## config.mk

```make
export PLATFORM = asap7
export DESIGN_NAME = ni_endpoint
export DESIGN_NICKNAME = d
export VERILOG_FILES = /design/src/rtl/ni_endpoint.sv
export SDC_FILE = /design/constraint.sdc
export NUM_CORES = 1
export LEC_CHECK = 0
export BUFFER_PORTS_ARGS = -buffer_cell BUFx3_ASAP7_75t_R
export CAP_MARGIN = 5
export CELL_PAD_IN_SITES_DETAIL_PLACEMENT = 0
export CELL_PAD_IN_SITES_GLOBAL_PLACEMENT = 1
export CORE_MARGIN = 1
export CORE_UTILIZATION = 25
export CORNER = TC
export CTS_CLUSTER_DIAMETER = 10
export DETAILED_ROUTE_END_ITERATION = 8
export GPL_ROUTABILITY_DRIVEN = 0
export MAX_ROUTING_LAYER = M5
export PLACE_DENSITY = 0.51
export SYNTH_ARGS = -nofsm -noshare
export SYNTH_HDL_FRONTEND = slang
export SYNTH_SLANG_ARGS = --single-unit
```

## constraint.sdc

```tcl
# times in ps, capacitances in fF
create_clock -name clk -period 316 [get_ports clk]
set_input_delay 79 -clock clk [delete_from_list [all_inputs] [get_ports clk]]
set_output_delay 79 -clock clk [all_outputs]
set_load 5 [all_outputs]
```

## src/rtl/ni_endpoint.sv

```systemverilog
// Core-side network interface for a router's local port.
// The TX path injects credit-gated flits. The RX path buffers ejected flits and returns one credit per pop.
module ni_endpoint #(
  parameter int FLIT_W  = 32,
  parameter int ADDR_W  = 8,
  parameter int CREDITS = 4,
  parameter int RXDEPTH = 4
) (
  input  logic                     clk,
  input  logic                     rst,
  input  logic [ADDR_W-1:0]        myaddr_i,
  input  logic                     tx_valid_i,
  output logic                     tx_ready_o,
  input  logic [ADDR_W-1:0]        tx_dest_i,
  input  logic [FLIT_W-ADDR_W-1:0] tx_payload_i,
  output logic [FLIT_W-1:0]        local_o,
  output logic                     local_valid_o,
  input  logic                     credit_i,
  input  logic [FLIT_W-1:0]        local_i,
  input  logic                     local_valid_i,
  output logic                     credit_o,
  output logic                     rx_valid_o,
  input  logic                     rx_ready_i,
  output logic [FLIT_W-1:0]        rx_flit_o,
  output logic                     rx_overflow_o,
  output logic                     rx_misroute_o,
  output logic                     credit_err_o
);

  // Handshake: a transfer happens on a rising edge where valid and ready are both high;
  // ready never depends combinationally on the matching valid.

  localparam int CNT_W = $clog2(CREDITS + 1);
  localparam int OCC_W = $clog2(RXDEPTH + 1);
  localparam int PTR_W = (RXDEPTH > 1) ? $clog2(RXDEPTH) : 1;
  localparam logic [CNT_W-1:0] CNT_MAX  = CNT_W'(CREDITS);
  localparam logic [OCC_W-1:0] OCC_FULL = OCC_W'(RXDEPTH);
  localparam logic [PTR_W-1:0] PTR_LAST = PTR_W'(RXDEPTH - 1);

  // ---------------- TX ----------------
  logic [CNT_W-1:0]  cnt_q, cnt_d;
  logic              cred_err_q, cred_err_d;
  logic [FLIT_W-1:0] local_q, local_d;
  logic              local_valid_q, local_valid_d;
  logic              send;

  assign tx_ready_o = (cnt_q != '0);
  assign send       = tx_valid_i & tx_ready_o;

  always_comb begin
    cnt_d         = cnt_q;
    cred_err_d    = cred_err_q;
    local_d       = local_q;
    local_valid_d = send;
    if (send) local_d = {tx_dest_i, tx_payload_i};
    case ({send, credit_i})
      2'b10: cnt_d = cnt_q - 1'b1;
      2'b01: begin
        // A surplus credit is an accounting error upstream; saturate and flag it.
        if (cnt_q == CNT_MAX) cred_err_d = 1'b1;
        else                  cnt_d      = cnt_q + 1'b1;
      end
      default: ;
    endcase
  end

  always_ff @(posedge clk or posedge rst) begin
    if (rst) begin
      cnt_q         <= CNT_MAX;
      cred_err_q    <= 1'b0;
      local_q       <= '0;
      local_valid_q <= 1'b0;
    end else begin
      cnt_q         <= cnt_d;
      cred_err_q    <= cred_err_d;
      local_q       <= local_d;
      local_valid_q <= local_valid_d;
    end
  end

  assign local_o       = local_q;
  assign local_valid_o = local_valid_q;
  assign credit_err_o  = cred_err_q;

  // ---------------- RX ----------------
  logic [FLIT_W-1:0] mem_q [RXDEPTH];
  logic [PTR_W-1:0]  wr_ptr_q, wr_ptr_d, rd_ptr_q, rd_ptr_d;
  logic [OCC_W-1:0]  occ_q, occ_d;
  logic              ovf_q, ovf_d, mis_q, mis_d, credit_q;
  logic              full, push, pop;

  assign full       = (occ_q == OCC_FULL);
  assign rx_valid_o = (occ_q != '0);
  assign pop        = rx_valid_o & rx_ready_i;
  assign push       = local_valid_i & (~full | pop);
  assign rx_flit_o  = mem_q[rd_ptr_q];

  always_comb begin
    wr_ptr_d = wr_ptr_q;
    rd_ptr_d = rd_ptr_q;
    occ_d    = occ_q;
    ovf_d    = ovf_q;
    mis_d    = mis_q;
    if (push) wr_ptr_d = (wr_ptr_q == PTR_LAST) ? '0 : wr_ptr_q + 1'b1;
    if (pop)  rd_ptr_d = (rd_ptr_q == PTR_LAST) ? '0 : rd_ptr_q + 1'b1;
    case ({push, pop})
      2'b10:   occ_d = occ_q + 1'b1;
      2'b01:   occ_d = occ_q - 1'b1;
      default: ;
    endcase
    if (local_valid_i & ~push) ovf_d = 1'b1;
    if (push && (local_i[FLIT_W-1 -: ADDR_W] != myaddr_i)) mis_d = 1'b1;
  end

  always_ff @(posedge clk) begin
    if (push) mem_q[wr_ptr_q] <= local_i;
  end

  always_ff @(posedge clk or posedge rst) begin
    if (rst) begin
      wr_ptr_q <= '0;
      rd_ptr_q <= '0;
      occ_q    <= '0;
      ovf_q    <= 1'b0;
      mis_q    <= 1'b0;
      credit_q <= 1'b0;
    end else begin
      wr_ptr_q <= wr_ptr_d;
      rd_ptr_q <= rd_ptr_d;
      occ_q    <= occ_d;
      ovf_q    <= ovf_d;
      mis_q    <= mis_d;
      credit_q <= pop;
    end
  end

  assign credit_o      = credit_q;
  assign rx_overflow_o = ovf_q;
  assign rx_misroute_o = mis_q;

endmodule

```

==> Word-level counts from Yosys, hierarchy flattened <==
Memories as Yosys holds them, arrays and structs flattened.
Index checks and enable logic that the tools add are counted.
{ "word_totals": {"ff_bits": 47, "ram_bits": 128, "input_bits": 78, "output_inout_bits": 71, "word_cells": 48, "mem_count": 1} }
{ "classes": {"n_addsub": 6, "n_eq_ne": 10, "muxes": 7, "bitwise_logic": 7, "n_reduce_logical": 7} }
{ "memory_table": {"columns": ["memory", "words", "width", "rd", "rd_clocked_by_memory_dff", "wr", "line_no", "text"], "rows": [
  ["mem_q", 4, 32, 1, 0, 1, "86", "logic [FLIT_W-1:0] mem_q [RXDEPTH];"]
]} }
{ "op_table": {"columns": ["operator", "count"], "rows": [
  ["$pmux W3 S2", 2],
  ["$eq A2 B2 Y1 const B", 4],
  ["$ne A8 B8 Y1", 1],
  ["$add A3 B1 Y3 const B", 2],
  ["$eq A3 B3 Y1 const B", 2],
  ["$reduce_bool A3 Y1", 2],
  ["$sub A3 B1 Y3 const B", 2],
  ["$add A2 B1 Y2 const B", 2],
  ["$and A1 B1 Y1", 4],
  ["$eq A2 B1 Y1 const B", 2],
  ["$mux W2", 2],
  ["$reduce_and A2 Y1", 2],
  ["$reduce_bool A2 Y1", 2],
  ["$mux W3", 1],
  ["$mux W1", 2],
  ["$ne A2 B2 Y1 const B", 1],
  ["$not A1 Y1", 2],
  ["$logic_and A1 B1 Y1", 1],
  ["$or A1 B1 Y1", 1]
]} }

==> Logic depth before layout (Yosys ltp) <==
Gate-level depths: netlist of the first run.
{ "depth": {"ltp_word": 6, "depth_mapped": 9, "depth_no_buf": 8} }

==> Worst setup path after synthesis of the first run <==
No wires, ideal clock.
{ "synth_path": {"kind": "register to register", "start": "reg cnt_q[0]", "end": "reg cnt_q[2]", "setup_ps": 8.7, "arrival_ps": 315.9, "required_time_ps": 307.3, "slack_ps": -8.6, "path_stages_with_launch": 10, "path_buffers": 1, "period_less_slack_ps": 324.6, "cell_sequence": "DFFASRHQNx1 AND2x2 AO21x1 BUFx2 NAND2x1 FAx1 INVx1 OR3x1 AO33x2 AO21x1"} }
{ "synth_via": {"elab_chain_len": 5, "word_cells_on_any_way": 12, "classes_between": "add/sub: 2; eq/ne: 4; mux: 2; bitwise: 1; reduce/logical: 3"} }
{ "synth_lines": {"columns": ["element", "line_no", "text"], "rows": [
  ["from (decl)", "41", "logic [CNT_W-1:0] cnt_q, cnt_d;"],
  ["from (signal assigned)", "74", "cnt_q <= cnt_d;"],
  ["$reduce_bool A3 Y1", "47", "assign tx_ready_o = (cnt_q != '0);"],
  ["$and A1 B1 Y1", "48", "assign send = tx_valid_i & tx_ready_o;"],
  ["$eq A2 B1 Y1 / $eq A2 B2 Y1 (equally long branches)", "56", "case ({send, credit_i})"],
  ["$ne A2 B2 Y1 (no line) / $reduce_bool A2 Y1 (equally long branches)", null, null],
  ["$reduce_and A2 Y1 (no line)", null, null]
]} }
Several ways; a longest one is shown, not always the timed one. The select of a mux whose other input is x is not followed.
A chain may end at the register's enable or synchronous reset.

==> Worst setup path in the final report of the first run <==
{ "layout_path": {"start": "reg rd_ptr_q[0]", "end": "out rx_flit_o[31]"} }
{ "layout_via": {"elab_chain_len": 1} }
{ "layout_lines": {"columns": ["element", "line_no", "text"], "rows": [
  ["from (decl)", "87", "logic [PTR_W-1:0] wr_ptr_q, wr_ptr_d, rd_ptr_q, rd_ptr_d;"],
  ["from (signal assigned)", "129", "rd_ptr_q <= rd_ptr_d;"],
  ["$mem_v2 Z4 W32", null, null],
  ["to (decl)", "24", "output logic [FLIT_W-1:0] rx_flit_o,"]
]} }
Every way passes these cells.

==> results of run 1 <==
sequential cells by signal, summed over array words and instances (netlist names):
register,cells
credit_err_o,1
local_valid_o,1
wr_ptr_q,2
occ_q,3
local_o,32
rx_overflow_o,1
credit_o,1
rd_ptr_q,2
rx_misroute_o,1
cnt_q,3
mem_q,128
worst max-delay path, delay by kind of cell (launching register included):
family                 cells  cell delay [ps]
buffers and inverters      3               82
DFF                        1               66
AOI/OAI and AO/OA          2               61
and+or+nand+nor            1               10
layer usage:
layer  wire length, microns  up-vias  share of wire (%)
M1                        -     3348                  -
M2                     1390     4777                 44
M3                     1470      328                 46
M4                      199       89                6.3
M5                      121        0                3.8
M6                        0        0                  0
M7                        0        -                  0
logic make-up (layout without fill, tap and decap cells):
| group | count (synthesis) | in the layout | synth area share [%] |
|---|---|---|---|
| adder cells (fa/ha/maj) | 1 | 1 | 0.170 |
| AND/OR/NAND/NOR | 200 | 200 | 14.9 |
| flip-flops | 175 | 175 | 46.0 |
| XOR/XNOR | 14 | 14 | 1.87 |
| buffers and inverters | 187 | 339 | 8.92 |
| AO/OA/AOI/OAI | 334 | 334 | 28.1 |
| other | 1 | 47 | 0.0365 |
cells in the mapped netlist (3+ instances only):
cell,instances,share of area (%)
AO21x1_ASAP7_75t_R,133,9.7
DFFHQNx1_ASAP7_75t_R,128,31
INVx1_ASAP7_75t_R,116,4.2
OA21x2_ASAP7_75t_R,99,8.4
NAND2x1_ASAP7_75t_R,70,5.1
AOI21x1_ASAP7_75t_R,66,6.4
DFFASRHQNx1_ASAP7_75t_R,47,15
BUFx2_ASAP7_75t_R,44,2.7
AND3x1_ASAP7_75t_R,41,3.0
OR3x1_ASAP7_75t_R,38,2.8
OR2x2_ASAP7_75t_R,34,2.5
OA211x2_ASAP7_75t_R,33,3.2
BUFx3_ASAP7_75t_R,23,1.7
XOR2x2_ASAP7_75t_R,9,1.2
XNOR2x2_ASAP7_75t_R,5,0.67
AND2x2_ASAP7_75t_R,4,0.29
OR5x1_ASAP7_75t_R,3,0.29
where the power goes:
part           switching (uW)  internal (uW)
sequential                176           1190
combinational            1070           1050
clock                     308            475
total                    1550           2710
how the worst max path moves through the flow:
| stage | depth (start not counted) | slack (ps) | startpoint | endpoint |
|---|---|---|---|---|
| after floorplan | 9 | 5 | cnt_q[0]$_DFFE_PP0P_ | cnt_q[2]$_DFFE_PP1P_ |
| after CTS | 6 | -71 | rd_ptr_q[0]$_DFFE_PP0P_ | rx_flit_o[31] |
| final | 6 | -65 | rd_ptr_q[0]$_DFFE_PP0P_ | rx_flit_o[31] |
| after global routing | 6 | -80 | rd_ptr_q[0]$_DFFE_PP0P_ | rx_flit_o[15] |
| after detailed placement | 5 | 4 | rd_ptr_q[0]$_DFFE_PP0P_ | rx_flit_o[16] |
| after global placement | 5 | 7 | rd_ptr_q[0]$_DFFE_PP0P_ | rx_flit_o[16] |
stage by stage:
stage               TNS, ps  cells  cell area (sq um)  power (uW)  setup slack [ps]
floorplan                 0    958                122        2940              4.97
global placement          0   1227                138        3400              7.12
detailed placement        0   1227                138        3400              4.21
CTS                   -2107   1263                147        4220             -70.7
global route          -2441   1270                149        4430             -80.5
finish                -1972   1270                149        4270             -65.3
area by class of cell:
class	instances	area (sq um)	area share, %
inverter	118	5.21	3.48
multi-input combinational	549	54.6	36.5
tie	47	2.06	1.38
timing repair buffer	189	19.2	12.9
clock buffer	23	6.78	4.54
sequential	175	55.1	36.9
clock inverter	9	1.82	1.22
tap	160	4.67	3.12
what timing repair did:
| action | in CTS | in global routing |
|---|---|---|
| gates resized for setup | 7 | 20 |
| endpoints found under the setup margin | 33 | 34 |
| pin swaps | 1 | 7 |
| gates cloned | 2 | 4 |
| setup buffers | 3 | 3 |
==> results.yml, run 1 <==
outcome:
  run_status: "finished, violations left"
  violations: "negative setup slack"
grt:
  total_grt_overflow: 0
  grt_util_m4_pct: 2.28
  grt_most_used_layer: "M2"
  grt_start_max_net_pins: 57
  grt.m2_usage_pct: 15.6
  grt.m3_usage_pct: 12.6
  grt_usage_pct: 8.76
  first_global_vias: 7985
  grt_first_pass_wirelength_microns: 4610
final_layout:
  fill_cells: 2214
  most-common-layout-cells: "BUFx3_ASAP7_75t_R, AO21x1_ASAP7_75t_R, DFFHQNx1_ASAP7_75t_R"
  antenna_cells_inserted: 0
  final_common_cell: "BUFx3_ASAP7_75t_R"
  layout.core_utilization_pct: 31.6
  drive_gt1_share_pct: 37.8
  layout_net_count: 1176
  syn2layout_area_growth_pct: 24.6
floorplanning:
  dieWidth_microns: 23.9
  io_pins: 149
  floorplan.initialDensity_pct: 25.4
  die_height_microns: 23.9
  fp-row-count: 80
  floorplan.die_area_sq_um: 571
  core-area_sq_um: 472
sta:
  report.final.setup_viol: 32
  maxSlewHeadroom_pct: 59.1
  final.min_clock_period_ps: 381
  timing.hold.ws_ps: 16.6
  finClkSkew_ps: 12.6
  final_max_slew_viol_count: 0
  grt_setup_unrepaired: "true"
  worst_pin_slew_ps: 131
  postLayoutSetupSlackWorst_ps: -65.3
  min_period_over_period_pct: 121
  final_hold_viol_count: 0
  fmax_mhz: 2620
power_and_ir_drop:
  worst_ir_drop_vdd_v: 0.00946
  total_leakage_power_uw: 0.125
  pwr_density_cell_mw_per_mm2: 28600
clock_tree:
  clock_tree.buffer_depth: 2
  clock_tree_from_tritoncts: "done"
  numClockSinks: 175
  number_of_buffers_inserted_during_clock_tree_synthesis: 17
  cts.clk_slew.worst_paths_ps: 14
  clk_latency_ps: 86
  htree_num_levels: 4
  cts.root.buffer_cell: "BUFx8_ASAP7_75t_R"
  cts_hold_repair.buffers: 0
logic_synthesis:
  yosys_warnings: 1
  async_flop_share_pct: 26.9
  postSynth.topFlopCell: "DFFHQNx1_ASAP7_75t_R"
  yosysSeqAreaShare_pct: 46.0
  ys_types: 30
  avgSynthCellArea_sq_um: 0.131
  synth-seq-cells: 175
  synthCells: 912
  post_synth_instance_area_sq_um: 120
flow_run:
  cap_viol_max_count: 0
routing:
  drt-total-wl_microns: 3180
  detail_route.first_pass.iterations: 4
  drc: 0
  num_vias: 8542
  via_cell_ratio: 6.73
  wl_per_cell_microns: 2.50
  antenna_left: 0
  detailedRoute.firstIterationViolations: 133
worst_setup_path:
  max_stage_delay_ps: 66
  timing.critical_path.arrival_ps: 302
  crit_path_end_kind: "output port"
  r2r_end: "mem_q[1][22]$_DFFE_PP_"
  critical_path.startpoint_type: "flop"
  cpMaxStageDelayCell: "DFFASRHQNx1_ASAP7_75t_R"
  worstSetupPathType: "flop to output port"
  regToRegSetupSlack_ps: 29
  timing.critical_path.required_ps: 237
  rr_startpoint: "occ_q[2]$_DFFE_PP0P_"
  timing.reg2reg.worst_path_depth: 5
  critical_path.max_fanout: 14
  worstPathCellList: "BUFx6f -> BUFx24 -> NAND2x1 -> OA211x2 -> AO21x1 -> BUFx3"
placed_design:
  place.port_buffers: 148
  dpl.hpwl_microns: 1980
min_path:
  min_path_type: "input pin to asynchronous set/reset pin"
(Power assumes the default switching activity.)
==> inputs of run 2 (changes only) <==
CORE_UTILIZATION = 35   (was 25)
PLACE_DENSITY = 0.67   (was 0.51)
==> results.yml, run 2 (synthesis results as in run 1) <==
grt:
  total_grt_overflow: 0
  first_global_vias: 8020
  grt_start_max_net_pins: 50
  grt_first_pass_wirelength_microns: 4320
  grt_usage_pct: 10.9
worst_setup_path:
  crit_end: "rx_flit_o[13]"
  timing.critical_path.required_ps: 237
  r2r_end: "local_o[7]$_DFFE_PP0P_"
  critical_path.max_fanout: 18
  regToRegSetupSlack_ps: 31
  rr_startpoint: "cnt_q[0]$_DFFE_PP0P_"
  worstSetupPathType: "flop to output port"
  critical_path.startpoint_type: "flop"
  timing.critical_path.arrival_ps: 318
  crit_path_end_kind: "output port"
  timing.reg2reg.worst_path_depth: 6
  timing.critical_path.from: "rd_ptr_q[0]$_DFFE_PP0P_"
routing:
  detail_route.first_pass.iterations: 4
  num_vias: 8690
  via_cell_ratio: 6.91
  detailedRoute.firstIterationViolations: 120
  antenna_left: 0
  wl_per_cell_microns: 2.29
  drc: 0
  drt-total-wl_microns: 2880
placed_design:
  place.port_buffers: 148
  dpl.hpwl_microns: 1810
  place.detailed.instances: 1204
  dpl_cell_area_sq_um: 137
flow_run:
  cap_viol_max_count: 0
floorplanning:
  fp-row-count: 68
  floorplan.die_area_sq_um: 421
  die_height_microns: 20.5
  core-area_sq_um: 339
  floorplan.initialDensity_pct: 35.4
  dieWidth_microns: 20.5
  io_pins: 149
outcome:
  violations: "negative setup slack"
  run_status: "finished, violations left"
clock_tree:
  clock_tree.buffer_depth: 2
  cts.root.buffer_cell: "BUFx4_ASAP7_75t_R"
  cts.clk_slew.worst_paths_ps: 20
  clk_latency_ps: 87
  number_of_buffers_inserted_during_clock_tree_synthesis: 17
  numClockSinks: 175
  htree_num_levels: 4
  clock_tree_from_tritoncts: "done"
  cts_hold_repair.buffers: 0
sta:
  final_hold_viol_count: 0
  maxSlewHeadroom_pct: 59.6
  report.final.setup_viol: 32
  fmax_mhz: 2520
  final.min_clock_period_ps: 397
  finClkSkew_ps: 6.62
  min_period_over_period_pct: 126
  grt_setup_unrepaired: "true"
  worst_pin_slew_ps: 129
  postLayoutSetupSlackWorst_ps: -81.1
  final_max_slew_viol_count: 0
final_layout:
  post_layout_nonfiller_instances: 1257
  finalInstanceArea_sq_um: 147
  final_common_cell: "BUFx3_ASAP7_75t_R"
  most-common-layout-cells: "BUFx3_ASAP7_75t_R, AO21x1_ASAP7_75t_R, DFFHQNx1_ASAP7_75t_R"
  syn2layout_area_growth_pct: 22.2
  layout.core_utilization_pct: 43.2
  drive_gt1_share_pct: 38.5
  largest_reg_flops: 128
  fill_cells: 1753
  register_bank_with_the_most_flops: "mem_q"
  antenna_cells_inserted: 0
  layout_net_count: 1187
power_and_ir_drop:
  total_leakage_power_uw: 0.121
  worst_ir_drop_vdd_v: 0.00649
  total_power_uw: 4100
  pwr_density_cell_mw_per_mm2: 28000
min_path:
  min_path_type: "input pin to flop"
==> run 2: cell count changes in the layout (fill, tap and decap cells not counted), moves of 4 or more <==
cell,previous run,this run
BUFx10_ASAP7_75t_R,2,18
BUFx16f_ASAP7_75t_R,19,2
INVx3_ASAP7_75t_R,2,6
BUFx3_ASAP7_75t_R,168,175
BUFx4f_ASAP7_75t_R,1,5
==> run 2: worst min-delay path by stage <==
stage	from	endpoint	cells past startpoint
5_1_grt	local_i[15]	mem_q[2][15]$_DFFE_PP_	2
4_1_cts	local_i[2]	mem_q[2][2]$_DFFE_PP_	2
3_3_place_gp	rx_overflow_o$_DFFE_PP0P_	rx_overflow_o$_DFFE_PP0P_	1
3_5_place_dp	rx_overflow_o$_DFFE_PP0P_	rx_overflow_o$_DFFE_PP0P_	1
6_report	local_i[2]	mem_q[2][2]$_DFFE_PP_	2
2_1_floorplan	rx_overflow_o$_DFFE_PP0P_	rx_overflow_o$_DFFE_PP0P_	1
==> run 2: report_power, final <==
part	internal (uW)	total, uW	switching [uW]
logic	1080	2150	1070
registers	1190	1360	178
clock network	327	581	254
==> run 2: critical path: stages, from the launching register on <==
cell and delay, ps:
DFFASRHQNx1_ASAP7_75t_R 64, BUFx6f_ASAP7_75t_R 27, BUFx24_ASAP7_75t_R 27, NAND2x1_ASAP7_75t_R 12, OA211x2_ASAP7_75t_R 35, AO21x1_ASAP7_75t_R 26
BUFx3_ASAP7_75t_R 25
==> run 2: cell type report <==
cell class	count	area [sq um]	share of cell area [%]
flip-flops and latches	175	55.1	37.6
inverters	118	5.21	3.55
multi-input cells	549	54.6	37.3
well taps	136	3.97	2.71
repair buffers	200	20.1	13.7
clock buffers	25	4.90	3.34
clock inverters	7	0.554	0.378
tie cells	47	2.06	1.40
==> run 2: what timing repair did <==
| action | in CTS | in global routing |
|---|---|---|
| setup buffers | 6 | 5 |
| pin swaps | 0 | 4 |
| cloned | 6 | 4 |
| gates resized for setup | 15 | 13 |
| endpoints found under the setup margin | 34 | 33 |
==> run 2: per-layer routing <==
metal | up-vias | GRT usage, % | wire [microns]
M2 | 4826 | 19.4 | 1210
M5 | 0 | 2.68 | 115
M7 | - | - | 0
M6 | 0 | - | 0
M3 | 383 | 16.3 | 1360
M4 | 111 | 2.52 | 196
M1 | 3370 | - | -
==> run 2: stage by stage <==
step / worst slack (ps) / hold WS, ps / TNS, ps
floorplan: 4.97 / 53.7 / 0
global placement: 13.4 / 56.8 / 0
detailed placement: 12.4 / 57.1 / 0
CTS: -76.6 / 10.8 / -2301
global route: -90.7 / 7.23 / -2705
finish: -81.1 / 14.3 / -2346
